## src/rtl/sync_acquire_sequencer.sv

```systemverilog
// sync_acquire_sequencer
//   Hunts for a chain of SYNC_COUNT_IN consecutive sync words spaced exactly
//   BITCELLS_PER_WORD bit cells apart. An optional index-pulse timeout ends
//   the search early. It is enabled by defining SYNC_ACQ_INDEX_TIMEOUT_EN.
//   Without that macro, the index path is absent and TIMED_OUT is tied to 0.
//
// Ports
//   CLK_DATASEP     master clock (the only clock)
//   RESET_N         asynchronous active-low reset
//   CLKEN_DATASEP   data separator clock enable; qualifies SYNC_DET_IN sampling
//   BIT_STROBE      one pulse per bit cell
//   SYNC_DET_IN     sync-word-detected level; a 0->1 step is a sync event
//   INDEX_IN        raw asynchronous index pulse
//   START / ABORT   one-cycle search request / cancel (ABORT wins)
//   SYNC_COUNT_IN   consecutive sync words required (0 behaves as 1)
//   INDEX_LIMIT_IN  index edges allowed before timeout (0 = never)
//   BUSY            searching (HUNT or CHAIN)
//   FOUND           mark acquired, held until next START or reset
//   TIMED_OUT       search expired, held until next START or reset
//   SYNCS_SEEN      current chain length
//   STATE_OUT       IDLE=0 HUNT=1 CHAIN=2 DONE=3 TIMEOUT=4
module sync_acquire_sequencer #(
   parameter int BITCELLS_PER_WORD = 16,
   parameter int INDEX_LIMIT_W     = 8
) (
   input  logic                     CLK_DATASEP,
   input  logic                     RESET_N,
   input  logic                     CLKEN_DATASEP,
   input  logic                     BIT_STROBE,
   input  logic                     SYNC_DET_IN,
   input  logic                     INDEX_IN,
   input  logic                     START,
   input  logic                     ABORT,
   input  logic [2:0]               SYNC_COUNT_IN,
   input  logic [INDEX_LIMIT_W-1:0] INDEX_LIMIT_IN,
   output logic                     BUSY,
   output logic                     FOUND,
   output logic                     TIMED_OUT,
   output logic [2:0]               SYNCS_SEEN,
   output logic [2:0]               STATE_OUT
);

   localparam int CELL_W = $clog2(BITCELLS_PER_WORD + 2);
   localparam logic [CELL_W-1:0] CELL_WORD = CELL_W'(BITCELLS_PER_WORD);
   localparam logic [CELL_W-1:0] CELL_MAX  = CELL_W'(BITCELLS_PER_WORD + 1);

   typedef enum logic [2:0] {
      ST_IDLE    = 3'd0,
      ST_HUNT    = 3'd1,
      ST_CHAIN   = 3'd2,
      ST_DONE    = 3'd3,
      ST_TIMEOUT = 3'd4
   } state_t;

   state_t            state_q, state_d;
   logic [CELL_W-1:0] cell_cnt_q, cell_cnt_d, cell_inc;
   logic [2:0]        syncs_q, syncs_d, syncs_inc, eff_count;
   logic              found_q, found_d;
   logic              timed_out_q, timed_out_d;
   logic              sync_prev_q, sync_prev_d, sync_evt;
   logic              idx_expire;
   logic              searching;

   assign searching = (state_q == ST_HUNT) || (state_q == ST_CHAIN);

`ifdef SYNC_ACQ_INDEX_TIMEOUT_EN
   logic                     idx_meta_q, idx_meta_d;
   logic                     idx_sync_q, idx_sync_d;
   logic                     idx_prev_q, idx_prev_d;
   logic                     idx_edge;
   logic [INDEX_LIMIT_W-1:0] idx_cnt_q, idx_cnt_d, idx_cnt_inc;

   always_comb begin
      idx_meta_d  = INDEX_IN;
      idx_sync_d  = idx_meta_q;
      idx_prev_d  = idx_sync_q;
      idx_edge    = idx_sync_q & ~idx_prev_q;
      idx_cnt_inc = (idx_edge && searching) ? idx_cnt_q + 1'b1 : idx_cnt_q;
      // Expiry looks at the count including this cycle's edge so the state
      // changes on the same clock the limiting edge is seen.
      idx_expire  = searching && (INDEX_LIMIT_IN != '0) && (idx_cnt_inc >= INDEX_LIMIT_IN);
      idx_cnt_d   = idx_cnt_q;
      if (ABORT || START) begin
         idx_cnt_d = '0;
      end else if (searching) begin
         idx_cnt_d = idx_cnt_inc;
      end
   end

   always_ff @(posedge CLK_DATASEP or negedge RESET_N) begin
      if (!RESET_N) begin
         idx_meta_q <= 1'b0;
         idx_sync_q <= 1'b0;
         idx_prev_q <= 1'b0;
         idx_cnt_q  <= '0;
      end else begin
         idx_meta_q <= idx_meta_d;
         idx_sync_q <= idx_sync_d;
         idx_prev_q <= idx_prev_d;
         idx_cnt_q  <= idx_cnt_d;
      end
   end

   assign TIMED_OUT = timed_out_q;
`else
   logic unused_index;
   assign unused_index = ^{INDEX_IN, INDEX_LIMIT_IN, timed_out_q};
   assign idx_expire   = 1'b0;
   assign TIMED_OUT    = 1'b0;
`endif

   always_comb begin
      eff_count   = (SYNC_COUNT_IN == 3'd0) ? 3'd1 : SYNC_COUNT_IN;
      sync_evt    = CLKEN_DATASEP & SYNC_DET_IN & ~sync_prev_q;
      sync_prev_d = CLKEN_DATASEP ? SYNC_DET_IN : sync_prev_q;
      // A strobe in the same cycle as a sync event is counted before the
      // spacing comparison; the counter saturates one past a full word.
      cell_inc    = (BIT_STROBE && (cell_cnt_q != CELL_MAX)) ? cell_cnt_q + 1'b1 : cell_cnt_q;
      syncs_inc   = syncs_q + 3'd1;

      state_d     = state_q;
      cell_cnt_d  = cell_cnt_q;
      syncs_d     = syncs_q;
      found_d     = found_q;
      timed_out_d = timed_out_q;

      if (ABORT) begin
         state_d    = ST_IDLE;
         syncs_d    = 3'd0;
         cell_cnt_d = '0;
      end else if (START) begin
         state_d     = ST_HUNT;
         syncs_d     = 3'd0;
         cell_cnt_d  = '0;
         found_d     = 1'b0;
         timed_out_d = 1'b0;
      end else begin
         case (state_q)
            ST_HUNT: begin
               if (sync_evt) begin
                  syncs_d    = 3'd1;
                  cell_cnt_d = '0;
                  if (eff_count == 3'd1) begin
                     state_d = ST_DONE;
                     found_d = 1'b1;
                  end else begin
                     state_d = ST_CHAIN;
                  end
               end else if (idx_expire) begin
                  state_d     = ST_TIMEOUT;
                  timed_out_d = 1'b1;
               end
            end
            ST_CHAIN: begin
               // A completing sync event beats a simultaneous timeout.
               if (sync_evt && (cell_inc == CELL_WORD) && (syncs_inc >= eff_count)) begin
                  syncs_d    = syncs_inc;
                  cell_cnt_d = '0;
                  state_d    = ST_DONE;
                  found_d    = 1'b1;
               end else if (idx_expire) begin
                  state_d     = ST_TIMEOUT;
                  timed_out_d = 1'b1;
               end else if (sync_evt && (cell_inc == CELL_WORD)) begin
                  syncs_d    = syncs_inc;
                  cell_cnt_d = '0;
               end else if (sync_evt) begin
                  // Mis-spaced sync word: it becomes the first of a new chain.
                  syncs_d    = 3'd1;
                  cell_cnt_d = '0;
               end else if (cell_inc == CELL_MAX) begin
                  state_d    = ST_HUNT;
                  syncs_d    = 3'd0;
                  cell_cnt_d = '0;
               end else begin
                  cell_cnt_d = cell_inc;
               end
            end
            default: begin
            end
         endcase
      end
   end

   always_ff @(posedge CLK_DATASEP or negedge RESET_N) begin
      if (!RESET_N) begin
         state_q     <= ST_IDLE;
         cell_cnt_q  <= '0;
         syncs_q     <= 3'd0;
         found_q     <= 1'b0;
         timed_out_q <= 1'b0;
         sync_prev_q <= 1'b0;
      end else begin
         state_q     <= state_d;
         cell_cnt_q  <= cell_cnt_d;
         syncs_q     <= syncs_d;
         found_q     <= found_d;
         timed_out_q <= timed_out_d;
         sync_prev_q <= sync_prev_d;
      end
   end

   assign BUSY       = searching;
   assign FOUND      = found_q;
   assign SYNCS_SEEN = syncs_q;
   assign STATE_OUT  = state_q;

endmodule

```

## config.mk

```make
export PLATFORM = ihp-sg13g2
export DESIGN_NAME = sync_acquire_sequencer
export DESIGN_NICKNAME = d
export VERILOG_FILES = /design/src/rtl/sync_acquire_sequencer.sv
export SDC_FILE = /design/constraint.sdc
export NUM_CORES = 1
export LEC_CHECK = 0
export BUFFER_PORTS_ARGS = -buffer_cell sg13g2_buf_1
export CAP_MARGIN = 5
export CORE_AREA = 24 24 87 90
export DETAILED_ROUTE_END_ITERATION = 12
export DIE_AREA = 0 0 111 114
export GPL_TIMING_DRIVEN = 0
export SKIP_CTS_REPAIR_TIMING = 1
export SYNTH_ARGS = -nofsm -noshare
export SYNTH_HDL_FRONTEND = slang
export SYNTH_SLANG_ARGS = --single-unit
```

## constraint.sdc

```tcl
create_clock -name CLK_DATASEP -period 1.2 [get_ports CLK_DATASEP]
set_input_delay 0.18 -clock CLK_DATASEP [delete_from_list [all_inputs] [get_ports CLK_DATASEP]]
set_output_delay 0.18 -clock CLK_DATASEP [all_outputs]
set_load 0.02 [all_outputs]
```

## ihp-sg13g2_excerpts/config.mk

```make
# Excerpt of ihp-sg13g2/config.mk
# A value set with ?= is a default, which the design's own settings replace.
export DONT_USE_CELLS += \
sg13g2_lgcp_1 \
sg13g2_sighold \
sg13g2_slgcp_1 \
sg13g2_dfrbp_2
export IO_PLACER_V ?= Metal2
export IO_PLACER_H ?= Metal3
export MIN_ROUTING_LAYER    ?= Metal2
export MAX_ROUTING_LAYER    ?= Metal5
```

## ihp-sg13g2_excerpts/tech.lef

```lef
# Excerpt of ihp-sg13g2/lef/sg13g2_tech.lef
LAYER Metal2
  TYPE ROUTING ;
  DIRECTION VERTICAL ;
  PITCH 0.48 ;
  WIDTH 0.20 ;
END Metal2
LAYER Metal3
  TYPE ROUTING ;
  DIRECTION HORIZONTAL ;
  PITCH 0.42 ;
  WIDTH 0.20 ;
END Metal3
LAYER Metal4
  TYPE ROUTING ;
  DIRECTION VERTICAL ;
  PITCH 0.48 ;
  WIDTH 0.20 ;
END Metal4
LAYER Metal5
  TYPE ROUTING ;
  DIRECTION HORIZONTAL ;
  PITCH 0.42 ;
  WIDTH 0.20 ;
END Metal5
# Excerpt of ihp-sg13g2/lef/sg13g2_stdcell.lef
SITE CoreSite
  CLASS CORE ;
  SIZE 0.48 BY 3.78 ;
END CoreSite
```

## ihp-sg13g2_excerpts/setRC.tcl

```tcl
# Excerpt of ihp-sg13g2/setRC.tcl
# Resistance in kohm and capacitance in pF, per um of wire. Final timing uses extracted values instead.
set_layer_rc -layer Metal2 -resistance 2.53519E-03 -capacitance 1.69121E-04
set_layer_rc -layer Metal3 -resistance 1.54329E-03 -capacitance 1.82832E-04
set_layer_rc -layer Metal4 -resistance 6.31424E-04 -capacitance 1.66454E-04
set_layer_rc -layer Metal5 -resistance 6.84051E-04 -capacitance 8.57431E-05
set_wire_rc -signal -resistance 2.07259E-03 -capacitance 1.73072E-04
set_wire_rc -clock -resistance 2.48603E-03 -capacitance 1.44812E-04
```

## ihp-sg13g2_excerpts/cells.lib

```liberty
/* An excerpt, not the whole library; the values are those that the flow read. Cells: for some kinds
   of gate, the type with the most instances after synthesis of run 1. Some cells of the worst setup
   path after synthesis of run 1 are included. Delay tables are given for some arcs of that path,
   cut to the rows and columns near its slews and loads. Where several tables fit an arc's edges,
   the slowest sets its delay; tables that set no delay on this path are left out. Everything else
   is left out. */
/* ihp-sg13g2/lib/sg13g2_stdcell_typ_1p20V_25C.lib */
library (sg13g2_stdcell_typ_1p20V_25C) {
  delay_model : table_lookup;
  capacitive_load_unit (1,pf);
  leakage_power_unit : "1pW";
  time_unit : "1ns";
  voltage_unit : "1V";
  input_threshold_pct_fall : 50;
  input_threshold_pct_rise : 50;
  nom_temperature : 25;
  nom_voltage : 1.2;
  output_threshold_pct_fall : 50;
  output_threshold_pct_rise : 50;
  slew_lower_threshold_pct_fall : 20;
  slew_lower_threshold_pct_rise : 20;
  slew_upper_threshold_pct_fall : 80;
  slew_upper_threshold_pct_rise : 80;
  operating_conditions (sg13g2_stdcell_typ_1p20V_25C) {
    process : 1;
    temperature : 25;
    voltage : 1.2;
  }
  lu_table_template (TIMING_DELAY_7x7ds1) {
    variable_1 : input_net_transition;
    variable_2 : total_output_net_capacitance;
  }
  cell (sg13g2_a21o_1) {
    area : 12.7008;
    pin (X) {
      direction : "output";
      function : "((A1*A2)+B1)";
      timing () {
        related_pin : "A2";
        timing_sense : positive_unate;
        timing_type : combinational;
        when : "!B1";
        cell_rise (TIMING_DELAY_7x7ds1) {
          index_1 ("0.174, 0.3294");
          index_2 ("0.001, 0.0234, 0.039");
          values ( \
            "0.142171, 0.214277, 0.258252", \
            "0.17877, 0.252846, 0.296815" \
          );
        }
      }
    }
    pin (A1) {
      direction : "input";
      capacitance : 0.00271758;
    }
    pin (A2) {
      direction : "input";
      capacitance : 0.00280734;
    }
    pin (B1) {
      direction : "input";
      capacitance : 0.00263163;
    }
  }
  cell (sg13g2_a221oi_1) {
    area : 14.5152;
    pin (Y) {
      direction : "output";
      function : "!((A1*A2)+(B1*B2)+C1)";
      timing () {
        related_pin : "A1";
        timing_sense : negative_unate;
        timing_type : combinational;
        when : "(A2 * B1 * !B2 * !C1)";
        cell_rise (TIMING_DELAY_7x7ds1) {
          index_1 ("0.0966, 0.174, 0.3294");
          index_2 ("0.001, 0.0234, 0.039");
          values ( \
            "0.135137, 0.3378, 0.475713", \
            "0.154811, 0.360753, 0.498959", \
            "0.183059, 0.401952, 0.541986" \
          );
        }
      }
    }
    pin (A1) {
      direction : "input";
      capacitance : 0.00296655;
    }
    pin (A2) {
      direction : "input";
      capacitance : 0.00300247;
    }
    pin (B1) {
      direction : "input";
      capacitance : 0.00292453;
    }
    pin (B2) {
      direction : "input";
      capacitance : 0.00302059;
    }
    pin (C1) {
      direction : "input";
      capacitance : 0.0028559;
    }
  }
  cell (sg13g2_dfrbpq_1) {
    area : 48.9888;
    cell_leakage_power : 510.516;
    pin (Q) {
      direction : "output";
      function : "IQ";
      timing () {
        related_pin : "CLK";
        timing_sense : non_unate;
        timing_type : rising_edge;
        cell_rise (TIMING_DELAY_7x7ds1) {
          index_1 ("0.0186, 0.0966, 0.174");
          index_2 ("0.039, 0.0648");
          values ( \
            "0.264872, 0.336742", \
            "0.303134, 0.374646", \
            "0.328671, 0.400172" \
          );
        }
      }
    }
    pin (CLK) {
      direction : "input";
      capacitance : 0.00276968;
    }
    pin (D) {
      direction : "input";
      capacitance : 0.00141962;
    }
    pin (RESET_B) {
      direction : "input";
      capacitance : 0.00508666;
    }
    ff (IQ,IQN) {
      clear : "RESET_B'";
      clocked_on : "CLK";
      next_state : "D";
    }
  }
  cell (sg13g2_nand2_1) {
    area : 7.2576;
    cell_leakage_power : 81.2456;
    pin (Y) {
      direction : "output";
      function : "!(A*B)";
      timing () {
        related_pin : "B";
        timing_sense : negative_unate;
        timing_type : combinational;
        cell_fall (TIMING_DELAY_7x7ds1) {
          index_1 ("0.0186, 0.0966");
          index_2 ("0.0234, 0.039");
          values ( \
            "0.128175, 0.191859", \
            "0.16506, 0.229528" \
          );
        }
      }
    }
    pin (A) {
      direction : "input";
      capacitance : 0.00288593;
    }
    pin (B) {
      direction : "input";
      capacitance : 0.00297812;
    }
  }
  cell (sg13g2_nand2b_1) {
    area : 9.072;
    pin (Y) {
      direction : "output";
      function : "!(!A_N*B)";
      timing () {
        related_pin : "A_N";
        timing_sense : positive_unate;
        timing_type : combinational;
        cell_rise (TIMING_DELAY_7x7ds1) {
          index_1 ("0.174, 0.3294");
          index_2 ("0.001, 0.0234");
          values ( \
            "0.106475, 0.173123", \
            "0.136113, 0.205001" \
          );
        }
      }
    }
    pin (A_N) {
      direction : "input";
      capacitance : 0.00224218;
    }
    pin (B) {
      direction : "input";
      capacitance : 0.00302537;
    }
  }
  cell (sg13g2_nor2_1) {
    area : 7.2576;
    cell_leakage_power : 82.9235;
    pin (Y) {
      direction : "output";
      function : "!(A+B)";
    }
    pin (A) {
      direction : "input";
      capacitance : 0.00304068;
    }
    pin (B) {
      direction : "input";
      capacitance : 0.00291906;
    }
  }
  cell (sg13g2_o21ai_1) {
    area : 9.072;
    cell_leakage_power : 126.64;
    pin (Y) {
      direction : "output";
      function : "!((A1+A2)*B1)";
    }
    pin (A1) {
      direction : "input";
      capacitance : 0.00337155;
    }
    pin (A2) {
      direction : "input";
      capacitance : 0.0033406;
    }
    pin (B1) {
      direction : "input";
      capacitance : 0.00320963;
    }
  }
}
```

# ---- The excerpt's cells in the synthesized netlist of run 1
# cell_type count area_um2
set synth_cell_usage {}
lappend synth_cell_usage {o21ai_1 17 154.2}
lappend synth_cell_usage {nor2_1 14 101.6}
lappend synth_cell_usage {dfrbpq_1 12 587.9}
lappend synth_cell_usage {nand2_1 10 72.6}
lappend synth_cell_usage {nand2b_1 7 63.5}
lappend synth_cell_usage {a221oi_1 4 58.1}
lappend synth_cell_usage {a21o_1 2 25.4}
lappend synth_cell_usage {{other types (18)} 42 391.9}
lappend synth_cell_usage {{all cells} 108 1455.1}

# ---- Worst setup path after synthesis of run 1, arc by arc
# No wires, ideal clock.
dict set report synth_path_start {
  path_type {register to register}
  launch_clock_arrival_ns 0.0000
}
# cell_type arc edge_in_out in_slew_ns fanout load_cap_pF arc_delay_ns
set synth_path_arcs {}
lappend synth_path_arcs {dfrbpq_1 {CLK to Q} {rise to rise} 0.0000 8 0.0436 0.2687}
lappend synth_path_arcs {nand2b_1 {A_N to Y} {rise to rise} 0.1842 2 0.0061 0.1235}
lappend synth_path_arcs {nand2_1 {B to Y} {rise to fall} 0.0575 3 0.0258 0.1566}
lappend synth_path_arcs {a221oi_1 {A1 to Y} {fall to rise} 0.1572 3 0.0088 0.2220}
lappend synth_path_arcs {a21o_1 {A2 to X} {rise to rise} 0.1791 1 0.0014 0.1447}
dict set report synth_path_end {
  arrival_time_ns 0.9155
  t_required_ns 1.0824
  path_slack_ns 0.1669
}

==> results of run 1 <==
-- synthesized netlist by cell type --
cell type / number
tielo: 1
and2_1: 3
nand3b_1: 1
nor3_1: 5
inv_1: 8
xor2_1: 1
nor2b_2: 1
a21o_1: 2
or2_1: 3
a21oi_1: 5
or3_1: 1
a22oi_1: 1
nor2_1: 14
nand4_1: 3
nand2_1: 10
and3_1: 1
dfrbpq_1: 12
nor4_2: 1
nand2b_1: 7
o21ai_1: 17
and4_1: 1
buf_1: 2
nor2b_1: 1
a221oi_1: 4
nand3_1: 3
-- power by group through the flow --
stage	Combinational, W	Clock [W]	Sequential [W]
floorplan	0.0000278	0	0.000560
global placement	0.0000535	0	0.000558
detailed placement	0.0000571	0	0.000558
CTS	0.0000577	0.000135	0.000547
global route	0.0000666	0.000148	0.000547
finish	0.0000585	0.000133	0.000547
-- state kept, by name, summed over array words and instances (netlist names) --
register	flops
FOUND	1
STATE_OUT	2
SYNCS_SEEN	3
cell_cnt_q	5
sync_prev_q	1
-- worst paths after layout --
kind                            depth (start not counted)  slack, ns                         to
worst max-delay path                                    5       0.07   STATE_OUT[0]$_DFFE_PN0P_
worst min-delay path                                    2       0.18   STATE_OUT[0]$_DFFE_PN0P_
worst max register to register                          5       0.07   STATE_OUT[0]$_DFFE_PN0P_
worst min register to register                          2       0.31    sync_prev_q$_DFFE_PN0P_
max in group asynchronous                               2       0.71    sync_prev_q$_DFFE_PN0P_
min in group asynchronous                               2       0.36  SYNCS_SEEN[1]$_DFFE_PN0P_
-- cell type report --
type	count	area (um^2)	share of cell area
Multi-Input combinational cell	85	806	0.488
Inverter	8	43.5	0.0264
Timing Repair Buffer	20	152	0.0924
Sequential cell	12	591	0.359
Buffer	2	14.5	0.00880
Tie cell	2	14.5	0.00880
Clock buffer	3	27.2	0.0165
-- metrics by stage --
step	TNS, ns	hold WS (ns)	instance area [um^2]	std cells
after global routing	-0.0116	0.183	1650	132
after detailed placement	0	0.296	1590	127
after floorplan	0	0.236	1460	109
after global placement	0	0.290	1580	125
final	0	0.181	1650	132
after CTS	0	0.176	1620	130
-- layer usage --
layer   vias up  global-route usage
Metal5        -                   0
Metal4        0                   0
Metal3       27              0.0534
Metal2      368              0.0895
Metal1      433                   -
-- cell families after synthesis --
family | count (synthesis) | synth area share
other cells | 1 | 0.00499
xor+xnor | 1 | 0.00998
flops | 12 | 0.404
compound gates | 29 | 0.202
simple gates | 55 | 0.339
buf+inv | 10 | 0.0399
==> flow_summary.json, run 1 <==
{
  "layout_common_cells": "21 x buf_1, 17 x o21ai_1, 14 x nor2_1",
  "netlist_area_um2": 1460,
  "setup_viol": 0,
  "period_share": 0.939,
  "synth_warnings": 1,
  "htreeDepth": 1,
  "power_w": 0.000739,
  "drcViolationCount": 0,
  "net-switching-power_w": 0.000127,
  "p_leak_nw": 137,
  "drv_cap": 0,
  "overflow": 0,
  "drtPass1Iterations": 4,
  "metal2_length_um": 1620,
  "cts_tree": "done",
  "hold_viol_final": 0,
  "numCtsBuffers": 3,
  "vias": 828,
  "design.portCount": 28,
  "clockBufferDepth": 2,
  "powerDensity_nw_per_um2": 448,
  "cellInternalPower_w": 0.000611,
  "grt_max_degree": 9,
  "layout.nets": 153,
  "place_ws_ns": 0.0286,
  "coreArea_um2": 3800,
  "start_kind": "flip-flop",
  "antenna_found_initial": 0,
  "root_buffer": "buf_2",
  "areaGrowthSynthToFinish_pct": 13.3,
  "crit_chain": "or3_1, nor3_1, nand2_1, and3_1, a221oi_1",
  "crit_family": "simple AND/OR/NAND/NOR gates",
  "worst_pin_slew_ns": 0.259,
  "die_y_um": 114,
  "max-vdd-ir-drop_uv": 3460,
  "cts_sinks": 12,
  "swShare": 0.173,
  "detailed_place_hpwl_um": 2460,
  "die_area_um2": 12700,
  "routed_via_density": 6.27,
  "tapCellCount": 0,
  "setup_slack_ns": 0.0732,
  "numPortBuffers": 16,
  "initial_core_util": 0.383,
  "critPathLaunch": "cell_cnt_q[1]$_DFFE_PN0P_",
  "crit_arrival_ns": 1.15,
  "post-route-util": 0.434,
  "status": "finished clean",
  "die-width_um": 111,
  "wire_per_inst_um": 23.7,
  "ys_ff_latch": 12,
  "grt_usage": 0.0345,
  "globalplace.congestion": 0.533,
  "syn_area_per_cell_um2": 13.5,
  "pwr-share-comb": 0.079,
  "clock_latency_ns": 0.17,
  "yosys-top-cells-area": "dfrbpq_1 40%, o21ai_1 11%, nor2_1 7.0%",
  "dr_wl_metal4_um": 102,
  "drtIter0Drc": 122,
  "slew_viol_final": 0,
  "netlist_instances": 108,
  "antenna_left": 0,
  "end_kind": "flip-flop",
  "path_class": "flip-flop to flip-flop",
  "required_ns": 1.23,
  "synth_top_area_share": 0.404,
  "synth-seq-area-share": 0.404,
  "cp_slowest_cell": "dfrbpq_1",
  "routed_wl_um": 3130,
  "metal3_length_um": 1410,
  "grt_pass1_wl_um": 4840,
  "clk_pin_slew_ns": 0.07,
  "ys_types": 25,
  "highest_layer": "Metal4",
  "rows": 16,
  "nFillCells": 252,
  "max_freq_ghz": 0.887,
  "seqPwrFrac": 0.741,
  "grt_pass1_vias": 757,
  "final_common_cell": "buf_1",
  "cp_max_fo": 6,
  "period_needed_ns": 1.13,
  "synth_top_cell_by_area": "dfrbpq_1",
  "p_clk_frac": 0.180,
  "finClkSkew_ns": 0.00639,
  "antenna_cells": 0,
  "fanout_violations": 0,
  "hold_path_class": "input pin to flip-flop",
  "min-delay-start": "ABORT",
  "slowest_delay_ns": 0.23,
  "relSlewSlack": 0.897,
  "rr_startpoint": "cell_cnt_q[1]$_DFFE_PN0P_",
  "drive_gt1_frac": 0.0682,
  "critPathBufInv": 0
}
No activity file was read; power rests on OpenSTA's default activity.
==> inputs of run 2 (changes only) <==
--- a/config.mk
+++ b/config.mk
@@ -5,7 +5,7 @@
 export SDC_FILE = /design/constraint.sdc
 export NUM_CORES = 1
 export LEC_CHECK = 0
-export BUFFER_PORTS_ARGS = -buffer_cell sg13g2_buf_1
+export BUFFER_PORTS_ARGS = -buffer_cell sg13g2_buf_2
 export CAP_MARGIN = 5
 export CORE_AREA = 24 24 87 90
 export DETAILED_ROUTE_END_ITERATION = 12
==> run 2 against run 1 <==
  * Critical endpoint unchanged
  * Clock skew about the same
  * Die area unchanged
  * Cell area up 1.1%
  * Largest power group unchanged
  * Largest cell class unchanged
  * Via count down 2.4%
  * Register-to-register slack better by 0.05 ns
  * Non-clock buffer count down 1
  * Fmax up 4.6%
  * Core utilization up 0.48 points
  * Count of clock-buffer cells in the layout unchanged
==> flow_summary.json, run 2 (synthesized netlist as in run 1, its figures left out) <==
{
  "areaGrowthSynthToFinish_pct": 14.6,
  "period_needed_ns": 1.08,
  "worst_pin_slew_ns": 0.270,
  "grt_pass1_wl_um": 4790,
  "design.portCount": 28,
  "r2r_end": "STATE_OUT[0]$_DFFE_PN0P_",
  "powerDensity_nw_per_um2": 443,
  "numCtsBuffers": 3,
  "routed_via_density": 6.17,
  "crit_arrival_ns": 1.11,
  "die-width_um": 111,
  "period_share": 0.897,
  "clk_pin_slew_ns": 0.07,
  "relSlewSlack": 0.892,
  "hold_path_class": "input pin to flip-flop",
  "initial_core_util": 0.383,
  "drtIter0Drc": 79,
  "rows": 16,
  "grt_use_metal2": 0.0868,
  "timing.critical_path.to": "STATE_OUT[0]$_DFFE_PN0P_",
  "finClkSkew_ns": 0.00606,
  "detailed_place_hpwl_um": 2420,
  "vias": 808,
  "end_kind": "flip-flop",
  "gr-usage-metal4": 0,
  "setup_viol": 0,
  "routed_wl_um": 3010,
  "cts_sinks": 12,
  "grt_usage": 0.0343,
  "largest_register_ffs": 5,
  "fanout_violations": 0,
  "max-vdd-ir-drop_uv": 8440,
  "htreeDepth": 1,
  "clockBufferDepth": 2,
  "grt_max_degree": 9,
  "p_leak_nw": 138,
  "rsz0062_at_grt": "no",
  "reg2reg_depth": 5,
  "overflow": 0,
  "clock_latency_ns": 0.17,
  "setup_slack_ns": 0.123,
  "globalplace.congestion": 0.533,
  "grt.busiest_layer": "Metal2",
  "antenna_left": 0,
  "path_class": "flip-flop to flip-flop",
  "top_register": "cell_cnt_q",
  "numPortBuffers": 16,
  "final_common_cell": "buf_2",
  "cp_max_fo": 6,
  "drtPass1Iterations": 4,
  "max_freq_ghz": 0.929,
  "place_ws_ns": 0.0573,
  "grt_pass1_vias": 781,
  "critPathLaunch": "cell_cnt_q[1]$_DFFE_PN0P_",
  "layout.nets": 152,
  "start_kind": "flip-flop",
  "gr-usage-metal3": 0.0546,
  "antenna_found_initial": 0,
  "coreArea_um2": 3800,
  "tns_ns": 0,
  "antenna_cells": 0,
  "hold_viol_final": 0,
  "root_buffer": "buf_2",
  "required_ns": 1.23,
  "status": "finished clean",
  "die_y_um": 114,
  "drv_cap": 0,
  "die_area_um2": 12700,
  "wire_per_inst_um": 22.9,
  "r2r_setup_slack_ns": 0.12,
  "rr_startpoint": "cell_cnt_q[1]$_DFFE_PN0P_",
  "drive_gt1_frac": 0.183,
  "cts_tree": "done",
  "drcViolationCount": 0,
  "tapCellCount": 0,
  "layout_common_cells": "19 x buf_2, 17 x o21ai_1, 14 x nor2_1",
  "slew_viol_final": 0
}
-- run 2: cell types whose count changed in the layout (fill, tap and decap cells not counted) --
cell	before	now
buf_1	21	4
nor2b_1	0	1
buf_2	3	19
nor2b_2	2	1
-- run 2: cell type report --
cell class	count	area (um^2)
Multi-Input combinational cell	85	802
Fill cell	245	2140
Sequential cell	12	591
Buffer	2	14.5
Tie cell	2	14.5
Timing Repair Buffer	19	174
Inverter	8	43.5
Clock buffer	3	27.2
-- run 2: power by group --
group	switching, W	internal [W]	total (W)
Sequential	0.00000546	0.000543	0.000548
Clock	0.0000786	0.0000501	0.000129
Combinational	0.0000388	0.0000230	0.0000618
Total	0.000123	0.000616	0.000739
-- run 2: layer usage --
layer   wire length [um]  part of all wire  up-vias
Metal1                 -                 -      429
Metal2              1540              0.51      371
Metal3              1430              0.48        8
Metal4                29            0.0097        0
Metal5                 0                 0        -
-- run 2: worst min path at each step --
stage                               endpoint  depth (start not counted)                     from
detailed placement   sync_prev_q$_DFFE_PN0P_                          2  sync_prev_q$_DFFE_PN0P_
global route        STATE_OUT[0]$_DFFE_PN0P_                          2                    ABORT
CTS                 STATE_OUT[0]$_DFFE_PN0P_                          2                    ABORT
finish              STATE_OUT[0]$_DFFE_PN0P_                          2                    ABORT
floorplan           STATE_OUT[0]$_DFFE_PN0P_                          1                    ABORT
global placement     sync_prev_q$_DFFE_PN0P_                          2  sync_prev_q$_DFFE_PN0P_
-- run 2: per-stage QoR --
stage / total power (W) / hold slack (ns) / area (um^2) / utilization / instances
floorplan: 0.000587 / 0.236 / 1460 / - / 109
global placement: 0.000616 / 0.290 / 1610 / 0.423 / 125
detailed placement: 0.000620 / 0.299 / 1620 / 0.427 / 127
CTS: 0.000744 / 0.136 / 1650 / 0.434 / 130
global route: 0.000767 / 0.131 / 1670 / 0.438 / 131
finish: 0.000739 / 0.144 / 1670 / 0.438 / 131
-- run 2: critical path, cell delays in order, from the launching register on --
cell and delay, ns:
dfrbpq_1 0.24, or3_1 0.20, nor3_1 0.17, nand2_1 0.10
and3_1 0.10, a221oi_1 0.13
==> inputs of run 3 (changes only) <==
--- a/config.mk
+++ b/config.mk
@@ -11,6 +11,8 @@
 export DETAILED_ROUTE_END_ITERATION = 12
 export DIE_AREA = 0 0 111 114
 export GPL_TIMING_DRIVEN = 0
+export PLACE_DENSITY = 0.64
+export RECOVER_POWER = 25
 export SKIP_CTS_REPAIR_TIMING = 1
 export SYNTH_ARGS = -nofsm -noshare
 export SYNTH_HDL_FRONTEND = slang
==> run 3 against run 2 <==
  * Sequential share of layout area fell by 0.10 points
  * Fmax down 0.91%
  * Die area unchanged
  * Wire length down 5.0%
  * Clock power about the same
  * Register-to-register slack hardly changed
  * Clock skew decreased by 0.00074 ns
  * Combinational power fell by 1%
  * Critical path type unchanged
  * Largest cell class unchanged
==> flow_summary.json, run 3 (synthesized netlist as in run 1, its figures left out) <==
{
  "initial_core_util": 0.383,
  "rsz0062_at_grt": "no",
  "clockBufferDepth": 2,
  "grt_max_degree": 9,
  "detailed_place_hpwl_um": 2290,
  "period_needed_ns": 1.09,
  "coreArea_um2": 3800,
  "largest_register_ffs": 5,
  "die-width_um": 111,
  "rows": 16,
  "layout_common_cells": "18 x buf_2, 17 x o21ai_1, 14 x nor2_1",
  "max_freq_ghz": 0.920,
  "cp_slowest_cell": "dfrbpq_1",
  "design.portCount": 28,
  "tapCellCount": 0,
  "hold_viol_final": 0,
  "power_w": 0.000736,
  "antenna_cells": 0,
  "max-vdd-ir-drop_uv": 3430,
  "globalplace.congestion": 0.533,
  "antenna_found_initial": 0,
  "min_to": "STATE_OUT[0]$_DFFE_PN0P_",
  "r2r_setup_slack_ns": 0.11,
  "min_path_cells": 2,
  "cts_sinks": 12,
  "reg2reg_depth": 5,
  "clock_latency_ns": 0.17,
  "place_ws_ns": 0.0671,
  "setup_slack_ns": 0.113,
  "end_kind": "flip-flop",
  "rr_startpoint": "cell_cnt_q[2]$_DFFE_PN0P_",
  "drive_gt1_frac": 0.160,
  "post-route-util": 0.437,
  "setup_viol": 0,
  "relSlewSlack": 0.906,
  "wire_per_inst_um": 21.8,
  "crit_family": "simple AND/OR/NAND/NOR gates",
  "die_y_um": 114,
  "vias": 803,
  "drtPass1Iterations": 4,
  "areaGrowthSynthToFinish_pct": 14.2,
  "start_kind": "flip-flop",
  "r2r_end": "STATE_OUT[0]$_DFFE_PN0P_",
  "overflow": 0,
  "worst_pin_slew_ns": 0.237,
  "drtIter0Drc": 42,
  "p_leak_nw": 139,
  "htreeDepth": 1,
  "drv_cap": 0,
  "antenna_left": 0,
  "crit_arrival_ns": 1.12,
  "grt_pass1_vias": 798,
  "final_common_cell": "buf_2",
  "slowest_delay_ns": 0.25,
  "routed_wl_um": 2860,
  "grt_usage": 0.0332,
  "cts_tree": "done",
  "die_area_um2": 12700,
  "numCtsBuffers": 3,
  "path_class": "flip-flop to flip-flop",
  "fanout_violations": 0,
  "drcViolationCount": 0,
  "hold_path_class": "input pin to flip-flop",
  "tns_ns": 0,
  "min-delay-start": "ABORT",
  "top_register": "cell_cnt_q",
  "grt_pass1_wl_um": 4680,
  "period_share": 0.906,
  "required_ns": 1.23,
  "numPortBuffers": 16,
  "routed_via_density": 6.13,
  "critPathBufInv": 0,
  "root_buffer": "buf_2",
  "crit_chain": "or3_1, nor3_1, nand2_1, and3_1, a221oi_1",
  "powerDensity_nw_per_um2": 443,
  "clk_pin_slew_ns": 0.07,
  "slew_viol_final": 0,
  "status": "finished clean",
  "layout.nets": 152,
  "cp_max_fo": 8,
  "finClkSkew_ns": 0.00532
}
[run 3: worst max-delay path by stage]
stage | start | to | cells after the start
floorplan | STATE_OUT[0]$_DFFE_PN0P_ | SYNCS_SEEN[1]$_DFFE_PN0P_ | 4
detailed placement | STATE_OUT[1]$_DFFE_PN0P_ | cell_cnt_q[4]$_DFFE_PN0P_ | 5
CTS | STATE_OUT[1]$_DFFE_PN0P_ | cell_cnt_q[4]$_DFFE_PN0P_ | 5
global placement | STATE_OUT[1]$_DFFE_PN0P_ | cell_cnt_q[4]$_DFFE_PN0P_ | 5
global route | cell_cnt_q[2]$_DFFE_PN0P_ | STATE_OUT[0]$_DFFE_PN0P_ | 5
finish | cell_cnt_q[2]$_DFFE_PN0P_ | STATE_OUT[0]$_DFFE_PN0P_ | 5
[run 3: report_power, final]
part           switching [W]   total, W  internal, W
logic              0.0000384  0.0000610    0.0000226
registers         0.00000526   0.000548     0.000543
clock network      0.0000767   0.000127    0.0000500
[run 3: layer usage]
| metal | track usage | up-vias | wire, um |
|---|---|---|---|
| Metal5 | 0 | - | 0 |
| Metal4 | 0 | 0 | 97 |
| Metal3 | 0.0548 | 20 | 1320 |
| Metal2 | 0.0814 | 355 | 1440 |
| Metal1 | - | 428 | - |
[run 3: area by class of cell]
| cell class | instances | area [um^2] |
|---|---|---|
| Buffer | 2 | 14.5 |
| Clock buffer | 3 | 27.2 |
| Fill cell | 244 | 2140 |
| Inverter | 8 | 43.5 |
| Multi-Input combinational cell | 85 | 802 |
| Sequential cell | 12 | 588 |
| Tie cell | 2 | 14.5 |
| Timing Repair Buffer | 19 | 172 |
[run 3: through the flow]
| stage | hold slack, ns | instance area (um^2) | instances |
|---|---|---|---|
| floorplan | 0.236 | 1460 | 109 |
| global placement | 0.291 | 1610 | 125 |
| detailed placement | 0.296 | 1620 | 127 |
| CTS | 0.140 | 1650 | 130 |
| global route | 0.132 | 1660 | 131 |
| finish | 0.144 | 1660 | 131 |
[run 3: worst reg2reg max path: stages, from the launching register on]
cell and delay (ns):
dfrbpq_1 0.25, or3_1 0.20, nor3_1 0.18, nand2_1 0.10, and3_1 0.10, a221oi_1 0.13
